$ cat src/rtl/varredor_janela_10bit_if.sv
// Configuration and pixel-stream bundle of the window scan sequencer.
// The sequencer takes the slave view; the host or consumer takes the master view.
interface varredor_janela_10bit_if;
  logic        cfg_valido;
  logic        cfg_pronto;
  logic [9:0]  x_ini;
  logic [9:0]  x_fim;
  logic [9:0]  y_ini;
  logic [9:0]  y_fim;
  logic        abortar;
  logic [9:0]  px_x;
  logic [9:0]  px_y;
  logic        px_valido;
  logic        px_pronto;
  logic        px_ultimo;
  logic        ocupado;
  logic        erro_cfg;
  logic        concluido;
  logic [18:0] contagem;

  modport slave (
    input  cfg_valido, x_ini, x_fim, y_ini, y_fim, abortar, px_pronto,
    output cfg_pronto, px_x, px_y, px_valido, px_ultimo,
           ocupado, erro_cfg, concluido, contagem
  );

  modport master (
    output cfg_valido, x_ini, x_fim, y_ini, y_fim, abortar, px_pronto,
    input  cfg_pronto, px_x, px_y, px_valido, px_ultimo,
           ocupado, erro_cfg, concluido, contagem
  );
endinterface

$ cat src/rtl/varredor_janela_10bit.sv
// Region-of-interest scan sequencer: validates a half-open window against the
// frame size, then streams every coordinate inside it in raster order.
module varredor_janela_10bit #(
  parameter int LARGURA = 640,
  parameter int ALTURA  = 480
) (
  input  logic                   clk,
  input  logic                   reset,
  varredor_janela_10bit_if.slave bus
);
  localparam logic [9:0] LARGURA_LIM = 10'(LARGURA);
  localparam logic [9:0] ALTURA_LIM  = 10'(ALTURA);

  typedef enum logic [1:0] {
    OCIOSO   = 2'd0,
    VERIFICA = 2'd1,
    VARRE    = 2'd2,
    FIM      = 2'd3
  } estado_t;

  estado_t     estado_reg;
  logic [9:0]  x_ini_reg;
  logic [9:0]  x_fim_reg;
  logic [9:0]  y_ini_reg;
  logic [9:0]  y_fim_reg;
  logic [9:0]  x_reg;
  logic [9:0]  y_reg;
  logic        cfg_pronto_reg;
  logic        px_valido_reg;
  logic        px_ultimo_reg;
  logic        ocupado_reg;
  logic        erro_cfg_reg;
  logic        concluido_reg;
  logic [18:0] contagem_reg;

  logic [9:0]  x_ultimo;
  logic [9:0]  y_ultimo;
  logic        cfg_invalida;
  logic        fim_linha;
  logic        ultimo_px;
  logic        primeiro_e_ultimo;
  logic        beat;
  logic [9:0]  x_next;
  logic [9:0]  y_next;
  logic        ultimo_next;

  // x_fim/y_fim are never zero while these are used (validated first).
  always_comb begin
    x_ultimo          = x_fim_reg - 10'd1;
    y_ultimo          = y_fim_reg - 10'd1;
    cfg_invalida      = (x_ini_reg >= x_fim_reg) || (y_ini_reg >= y_fim_reg) ||
                        (x_fim_reg > LARGURA_LIM) || (y_fim_reg > ALTURA_LIM);
    fim_linha         = (x_reg == x_ultimo);
    ultimo_px         = fim_linha && (y_reg == y_ultimo);
    primeiro_e_ultimo = (x_ini_reg == x_ultimo) && (y_ini_reg == y_ultimo);
    beat              = px_valido_reg && bus.px_pronto;
    x_next            = fim_linha ? x_ini_reg : x_reg + 10'd1;
    y_next            = fim_linha ? y_reg + 10'd1 : y_reg;
    ultimo_next       = (x_next == x_ultimo) && (y_next == y_ultimo);
  end

  always_ff @(posedge clk) begin
    if (reset) begin
      estado_reg     <= OCIOSO;
      x_ini_reg      <= '0;
      x_fim_reg      <= '0;
      y_ini_reg      <= '0;
      y_fim_reg      <= '0;
      x_reg          <= '0;
      y_reg          <= '0;
      cfg_pronto_reg <= 1'b1;
      px_valido_reg  <= 1'b0;
      px_ultimo_reg  <= 1'b0;
      ocupado_reg    <= 1'b0;
      erro_cfg_reg   <= 1'b0;
      concluido_reg  <= 1'b0;
      contagem_reg   <= '0;
    end else begin
      erro_cfg_reg  <= 1'b0;
      concluido_reg <= 1'b0;
      case (estado_reg)
        OCIOSO: begin
          if (bus.cfg_valido && cfg_pronto_reg) begin
            x_ini_reg      <= bus.x_ini;
            x_fim_reg      <= bus.x_fim;
            y_ini_reg      <= bus.y_ini;
            y_fim_reg      <= bus.y_fim;
            contagem_reg   <= '0;
            cfg_pronto_reg <= 1'b0;
            ocupado_reg    <= 1'b1;
            estado_reg     <= VERIFICA;
          end
        end
        VERIFICA: begin
          if (cfg_invalida) begin
            erro_cfg_reg   <= 1'b1;
            cfg_pronto_reg <= 1'b1;
            ocupado_reg    <= 1'b0;
            estado_reg     <= OCIOSO;
          end else begin
            x_reg         <= x_ini_reg;
            y_reg         <= y_ini_reg;
            px_valido_reg <= 1'b1;
            px_ultimo_reg <= primeiro_e_ultimo;
            estado_reg    <= VARRE;
          end
        end
        VARRE: begin
          // Abort wins over a coinciding beat, which is then not counted.
          if (bus.abortar) begin
            px_valido_reg  <= 1'b0;
            px_ultimo_reg  <= 1'b0;
            cfg_pronto_reg <= 1'b1;
            ocupado_reg    <= 1'b0;
            estado_reg     <= OCIOSO;
          end else if (beat) begin
            contagem_reg <= contagem_reg + 19'd1;
            if (ultimo_px) begin
              px_valido_reg <= 1'b0;
              px_ultimo_reg <= 1'b0;
              concluido_reg <= 1'b1;
              estado_reg    <= FIM;
            end else begin
              x_reg         <= x_next;
              y_reg         <= y_next;
              px_ultimo_reg <= ultimo_next;
            end
          end
        end
        FIM: begin
          cfg_pronto_reg <= 1'b1;
          ocupado_reg    <= 1'b0;
          estado_reg     <= OCIOSO;
        end
        default: begin
          estado_reg <= OCIOSO;
        end
      endcase
    end
  end

  assign bus.cfg_pronto = cfg_pronto_reg;
  assign bus.px_x       = x_reg;
  assign bus.px_y       = y_reg;
  assign bus.px_valido  = px_valido_reg;
  assign bus.px_ultimo  = px_ultimo_reg;
  assign bus.ocupado    = ocupado_reg;
  assign bus.erro_cfg   = erro_cfg_reg;
  assign bus.concluido  = concluido_reg;
  assign bus.contagem   = contagem_reg;
endmodule

$ cat src/flat_wrapper.sv
// flat-port wrapper written by rule: the top's interface ports become plain ports
module varredor_janela_10bit_flat 
#(
  parameter int LARGURA = 640,
  parameter int ALTURA  = 480
)
  (clk, reset, bus_cfg_valido, bus_x_ini, bus_x_fim, bus_y_ini, bus_y_fim, bus_abortar, bus_px_pronto, bus_cfg_pronto, bus_px_x, bus_px_y, bus_px_valido, bus_px_ultimo, bus_ocupado, bus_erro_cfg, bus_concluido, bus_contagem);
  varredor_janela_10bit_if bus_i ();
  input  logic clk;
  input  logic reset;
  input wire logic [$bits(bus_i.cfg_valido)-1:0] bus_cfg_valido;
  input wire logic [$bits(bus_i.x_ini)-1:0] bus_x_ini;
  input wire logic [$bits(bus_i.x_fim)-1:0] bus_x_fim;
  input wire logic [$bits(bus_i.y_ini)-1:0] bus_y_ini;
  input wire logic [$bits(bus_i.y_fim)-1:0] bus_y_fim;
  input wire logic [$bits(bus_i.abortar)-1:0] bus_abortar;
  input wire logic [$bits(bus_i.px_pronto)-1:0] bus_px_pronto;
  output wire logic [$bits(bus_i.cfg_pronto)-1:0] bus_cfg_pronto;
  output wire logic [$bits(bus_i.px_x)-1:0] bus_px_x;
  output wire logic [$bits(bus_i.px_y)-1:0] bus_px_y;
  output wire logic [$bits(bus_i.px_valido)-1:0] bus_px_valido;
  output wire logic [$bits(bus_i.px_ultimo)-1:0] bus_px_ultimo;
  output wire logic [$bits(bus_i.ocupado)-1:0] bus_ocupado;
  output wire logic [$bits(bus_i.erro_cfg)-1:0] bus_erro_cfg;
  output wire logic [$bits(bus_i.concluido)-1:0] bus_concluido;
  output wire logic [$bits(bus_i.contagem)-1:0] bus_contagem;
  assign bus_i.cfg_valido = bus_cfg_valido;
  assign bus_i.x_ini = bus_x_ini;
  assign bus_i.x_fim = bus_x_fim;
  assign bus_i.y_ini = bus_y_ini;
  assign bus_i.y_fim = bus_y_fim;
  assign bus_i.abortar = bus_abortar;
  assign bus_i.px_pronto = bus_px_pronto;
  assign bus_cfg_pronto = bus_i.cfg_pronto;
  assign bus_px_x = bus_i.px_x;
  assign bus_px_y = bus_i.px_y;
  assign bus_px_valido = bus_i.px_valido;
  assign bus_px_ultimo = bus_i.px_ultimo;
  assign bus_ocupado = bus_i.ocupado;
  assign bus_erro_cfg = bus_i.erro_cfg;
  assign bus_concluido = bus_i.concluido;
  assign bus_contagem = bus_i.contagem;
  varredor_janela_10bit #(.LARGURA(LARGURA), .ALTURA(ALTURA)) u_core (.clk(clk), .reset(reset), .bus(bus_i));
endmodule
$ cat config.mk
export PLATFORM = ihp-sg13g2
export DESIGN_NAME = varredor_janela_10bit_flat
export DESIGN_NICKNAME = d
export VERILOG_FILES = /design/src/rtl/varredor_janela_10bit_if.sv /design/src/rtl/varredor_janela_10bit.sv /design/src/flat_wrapper.sv
export SDC_FILE = /design/constraint.sdc
export NUM_CORES = 1
export LEC_CHECK = 0
export BUFFER_PORTS_ARGS = -buffer_cell sg13g2_buf_2
export CAP_MARGIN = 0
export CORE_AREA = 18 18 215 160
export CTS_BUF_LIST = sg13g2_buf_4
export CTS_CLUSTER_DIAMETER = 120
export DETAILED_ROUTE_END_ITERATION = 16
export DIE_AREA = 0 0 233 178
export HOLD_SLACK_MARGIN = 0.02
export SYNTH_ARGS = -nofsm -noshare
export SYNTH_HDL_FRONTEND = slang
export SYNTH_SLANG_ARGS = --single-unit
$ cat constraint.sdc
create_clock -name clk -period 2.8 [get_ports clk]
set_input_delay 0 -clock clk [delete_from_list [all_inputs] [get_ports clk]]
set_output_delay 0 -clock clk [all_outputs]
set_load 0.02 [all_outputs]
# After elaboration in Yosys (flattened, before gate mapping)
# Cells that the tools add are included.
word_totals:
  register_bits: 87
  latchBits: 0
  ram_bits: 0
  romBits: 0
  inputBits: 45
  mem_count: 0
classes:
  add_sub_neg: 5
  multipliers: 0
  div_mod_pow: 0
  n_lt_le_gt_ge: 4
  n_eq_ne: 18
  n_shift: 0
  n_mux: 42
  bitwise: 3
  reduce_logical: 20
ops:
  columns: ["operator", "count"]
  rows:
  - ["10-bit two-way mux", 10]
  - ["10-bit equality test", 6]
  - ["19-bit two-way mux", 3]
  - ["10-bit one-hot mux with 2 select lines", 2]
  - ["19-bit one-hot mux with 2 select lines", 1]
  - ["10-bit by 1-bit adder with 10-bit output (second input constant)", 2]
  - ["10-bit >= comparator", 2]
  - ["10-bit by 1-bit subtractor with 10-bit output (second input constant)", 2]
  - ["19-bit by 1-bit adder with 19-bit output (second input constant)", 1]
  - ["1-bit two-way mux", 16]
  - ["10-bit > comparator (second input constant)", 1]
  - ["10-bit by 9-bit > comparator with 1-bit output (second input constant)", 1]
  - ["2-bit two-way mux", 5]
  - ["3-bit AND reduction", 3]
  - ["2-bit != test (second input constant)", 4]
  - ["1-bit one-hot mux with 4 select lines", 2]
  - ["2-bit one-hot mux with 4 select lines", 1]
  - ["4-bit AND reduction", 2]
  - ["2-bit by 1-bit != test with 1-bit output (second input constant)", 3]
  - ["3-bit by 2-bit != test with 1-bit output (second input constant)", 2]
  - ["1-bit logical AND", 5]
  - ["5-bit AND reduction", 1]
  - ["2-bit equality test (second input constant)", 2]
  - ["1-bit one-hot mux with 2 select lines", 2]
  - ["other kinds (8)", 13]

# Depth between registers and ports, before layout
depth:
  depth_word: 9
  mapped_depth: 14
  mapped_depth_nobuf: 9

# Least setup slack after synthesis
# OpenSTA, ideal clock, no wires.
synth_timing:
  kind: "register to register"
  from: "reg u_core.x_fim_reg[2]"
  to: "reg u_core.px_ultimo_reg (netlist: u_core.bus.px_ultimo)"
  t_arrival_ps: 1829
  required_time_ps: 2671
  path_slack_ps: 841
  stages_incl_launch_ff: 12
  n_path_buf: 2
  synth_period_minus_slack_ps: 1959
  cell_sequence: "dfrbpq_1 > buf_8 > nor4_2 > nand3_1 > mux2_1 > and4_1 > buf_4 > and4_2 > mux2_1 > o21ai_1 > nand4_1 > a22oi_1"
synth_between:
  elab_chain_len: 9
  word_cells_on_any_way: 22
synth_lines:
  columns: ["item", "line", "source"]
  rows:
  - ["start: declaration", "varredor_janela_10bit.sv:23", "logic [9:0] x_fim_reg;"]
  - ["start signal: assignment", "varredor_janela_10bit.sv:85", "x_fim_reg <= bus.x_fim;"]
  - ["10-bit by 1-bit subtractor with 10-bit output", "varredor_janela_10bit.sv:49", "x_ultimo = x_fim_reg - 10'd1;"]
  - ["10-bit equality test", "varredor_janela_10bit.sv:53", "fim_linha = (x_reg == x_ultimo);"]
  - ["10-bit two-way mux, on equally long branches", "varredor_janela_10bit.sv:57, varredor_janela_10bit.sv:58", null]
  - ["10-bit equality test", "varredor_janela_10bit.sv:59", "ultimo_next = (x_next == x_ultimo) && (y_next == y_ultimo);"]
  - ["1-bit logical AND", "varredor_janela_10bit.sv:59", null]
  - ["1-bit two-way mux", "varredor_janela_10bit.sv:118", "if (ultimo_px) begin"]
  - ["1-bit two-way mux", "varredor_janela_10bit.sv:116", "end else if (beat) begin"]
  - ["1-bit two-way mux", "varredor_janela_10bit.sv:110", "if (bus.abortar) begin"]
  - ["1-bit one-hot mux with 2 select lines", "varredor_janela_10bit.sv:81", "case (estado_reg)"]
  - ["end signal: assignment", "varredor_janela_10bit.sv:104", "px_ultimo_reg <= primeiro_e_ultimo;"]
  - ["end signal: assignment", "varredor_janela_10bit.sv:126", "px_ultimo_reg <= ultimo_next;"]
  - ["end: declaration", "varredor_janela_10bit.sv:30", "logic px_ultimo_reg;"]
# Parallel ways exist; a longest one is shown, timed or not. The select of a mux whose other input is x is not followed.
# A chain may end at the register's enable or synchronous reset.

# Worst setup path after layout
layout_timing:
  from: "reg u_core.x_fim_reg[2]"
  to: "reg u_core.estado_reg[0]"
layout_between:
  elab_chain_len: 5
layout_lines:
  columns: ["item", "line", "source"]
  rows:
  - ["10-bit by 1-bit subtractor with 10-bit output", "varredor_janela_10bit.sv:49", null]
  - ["10-bit equality test", "varredor_janela_10bit.sv:53", null]
  - ["1-bit logical AND", "varredor_janela_10bit.sv:54", "ultimo_px = fim_linha && (y_reg == y_ultimo);"]
  - ["3-bit by 2-bit != test with 1-bit output (no source line)", null, null]
  - ["3-bit AND reduction (no source line)", null, null]
  - ["end signal: assignment", "varredor_janela_10bit.sv:64", "estado_reg <= OCIOSO;"]
  - ["end signal: assignment", "varredor_janela_10bit.sv:91", "estado_reg <= VERIFICA;"]
  - ["end signal: assignment", "varredor_janela_10bit.sv:99", "estado_reg <= OCIOSO;"]
  - ["end: declaration", "varredor_janela_10bit.sv:21", "estado_t estado_reg;"]
# No other way between the ends.

==> out/metrics.csv <==
metric;value;unit
status;finished, violations left;
failing checks;fanout limit;
Hold Path End;u_core.bus.ocupado$_SDFFE_PP0P_;
vias in the first global route;6708;
Worst Reg-to-Reg Cells;11;
largest net degree at the start of global routing;17;
Routed WL per cell;25.3;um
Taps Inserted;0;
Reg2Reg Setup Slack;0.39;ns
Mapped Area;12100;um2
Synth Instances;905;
global placement routability congestion;0.511;
pin slew with the least headroom to its limit;0.716;ns
most instantiated cells after synthesis;nand2_1, a21oi_1, dfrbpq_1;
hold depth;5;
r2r endpoint;u_core.estado_reg[0]$_SDFFE_PP0P_;
reg-to-reg startpoint;u_core.x_fim_reg[2]$_SDFFE_PP0P_;
Yosys top cell area share;35.3;%
P per Cell Area;260;nW/um2
Crit Path Class;reg2reg;
Distinct cells, synth;35;
Area contributors post-synth;dfrbpq_1, a21oi_1, nand2_1;
global route overflow;0;
share of post-route cells with drive strength above 1;10.3;%
row cnt;37;
peak supply drop;0.00870;V
clock slew seen by the registers of the worst setup and hold paths;0.05;ns
residual DRC count;0;
crit-path most repeated cell;buf_1;
register area share after synthesis;35.3;%
Final min period;2.41;ns
period utilization;85.9;%
max-fanout violation count;1;
max FFs per register;19;
Port Buffers;89;
via count;6516;
n_diodes;0;
Num CTS Buffers;17;
Hold/Removal Path Class;in2reg;
Final setup viols;0;
initial core utilization;44.0;%
critical path required time;2.98;ns
first-pass GRT wire length;43.9;mm
Relative slew margins;71.5;%
Worst Setup End Kind;flip-flop;
yosys warns;1;
Worst Path Arrival;2.59;ns
antenna violations before repair;0;
Clock Skews;0.0208;ns
clk buf depth;2;
biggest cell delay along the critical path;0.41;ns
Final TNS setup;0;ns
Total GRT Usage;9.17;%
die area;41500;um2
max-cap viol count;0;
post-place setup slack;0.532;ns
hold path start;bus_cfg_valido;
Synth-to-Final Area Change;17.7;%
antenna viol nets, final;0;
slowest CP cell;dlygate4sd3_1;
WL final;28.5;mm
via/cell ratio;5.79;
Max Slew Vio Count;0;
RSZ-0062 raised after global routing;no;
Leak Pwr;876;nW
Worst-Skew Late Latency;0.31;ns
worst setup margin;0.393;ns
Hold Vio Cnt, Final;0;
# Post-CTS Setup Buffers;0;
power consumption;3.69;mW
cell taking the most area after synthesis;dfrbpq_1;
most common cell in the synthesized netlist;nand2_1;
synthesized flop and latch total;87;
CTS tree;built;
DRT Pass-1 Iters;4;
Avg Inst Size Synth;13.4;um2
Post-synth top flop;dfrbpq_1;
CP Max Fanout;7;
DIE WIDTH;233;um
H-tree depth;4;
DPL Wire Length;22.5;mm
hold_buf cts;44;
drt initial violations;413;
max frequency;0.416;GHz
Worst Setup SP;u_core.x_fim_reg[2]$_SDFFE_PP0P_;
final net count;1163;
Critical Path, Cell by Cell;buf_1 > nor3_1 > xnor2_1 > xor2_1 > nand4_1 > buf_1 > nor2_2 > and2_1 > a21oi_1 > nor4_1 > dlygate4sd3_1;
# IOs;90;
floorplan core area;27500;um2
crit path launch type;flip-flop;
Clk Tree Root Cell;buf_4;
CTS sink cnt;87;
CTS resizes;0;
DIE HEIGHT;178;um
==> how the worst max path moves through the flow <==
stage | endpoint | depth (start not counted) | slack [ns]
6_report | u_core.estado_reg[0]$_SDFFE_PP0P_ | 11 | 0.39
5_1_grt | u_core.estado_reg[0]$_SDFFE_PP0P_ | 10 | 0.26
3_5_place_dp | u_core.bus.px_x[1]$_SDFFE_PP0P_ | 10 | 0.53
2_1_floorplan | u_core.bus.px_ultimo$_SDFFE_PP0P_ | 11 | 0.84
4_1_cts | u_core.estado_reg[0]$_SDFFE_PP0P_ | 10 | 0.46
3_3_place_gp | u_core.bus.px_x[5]$_SDFFE_PP0P_ | 10 | 0.57
==> through the flow <==
step	utilization [%]	hold WS, ns	instance area [um2]	cells
after global placement	48.1	0.174	13200	1055
after floorplan	-	0.106	12700	991
after CTS	51.8	0.0777	14200	1125
after detailed placement	48.1	0.176	13200	1055
final	51.8	0.105	14200	1125
after global routing	51.8	0.0903	14200	1125
==> routing by layer <==
metal / routed length (um) / global-route usage [%]
Metal4: 518 / 0
Metal3: 14900 / 17.1
Metal5: 0 / 0
Metal2: 13100 / 19.9
==> critical path, delay by kind of cell (launching register included) <==
| kind | cells | cell delay, ns |
|---|---|---|
| XOR/XNOR | 2 | 0.43 |
| flip-flops | 1 | 0.21 |
| AND/OR/NAND/NOR | 5 | 0.86 |
| buffers and inverters | 3 | 0.70 |
| AO/OA/AOI/OAI | 1 | 0.10 |
==> where the power goes <==
| part | switching (mW) | internal [mW] | total [mW] |
|---|---|---|---|
| Sequential | 0.122 | 1.83 | 1.95 |
| Combinational | 0.682 | 0.510 | 1.19 |
| Clock | 0.318 | 0.232 | 0.551 |
==> layout by cell type (no fill, tap or decap), drive strengths merged <==
master,netlist,layout
tiehi,1,87
nand3b,5,5
a221oi,10,10
xor2,20,20
nand3,31,31
a21oi,98,98
a21o,8,8
or3,4,4
dlygate4sd3,0,44
mux2,16,16
buf,89,170
inv,35,44
nand2b,38,38
and4,14,14
o21ai,58,58
a22oi,19,19
or4,4,4
nor4,17,17
or2,13,13
and3,6,6
xnor2,51,51
nor3,28,28
nor2b,22,22
nand2,123,123
nand4,16,16
and2,22,22
nor2,70,70
dfrbpq,87,87
==> logic make-up after synthesis <==
| group | Yosys count | share of synthesized area, % |
|---|---|---|
| xor+xnor | 71 | 8.53 |
| flops | 87 | 35.3 |
| buf+inv | 124 | 7.96 |
| other cells | 1 | 0.0601 |
| simple gates | 413 | 30.3 |
| mux | 16 | 2.40 |
| compound gates | 193 | 15.5 |
==> final cells by class <==
cell class | instances | area (um2)
Clock buffer | 17 | 247
Clock inverter | 9 | 49.0
Fill cell | 1664 | 13200
Inverter | 35 | 191
Multi-Input combinational cell | 693 | 6850
Sequential cell | 87 | 4260
Tie cell | 87 | 631
Timing Repair Buffer | 197 | 1990
Power figures use the tool's default switching activity.
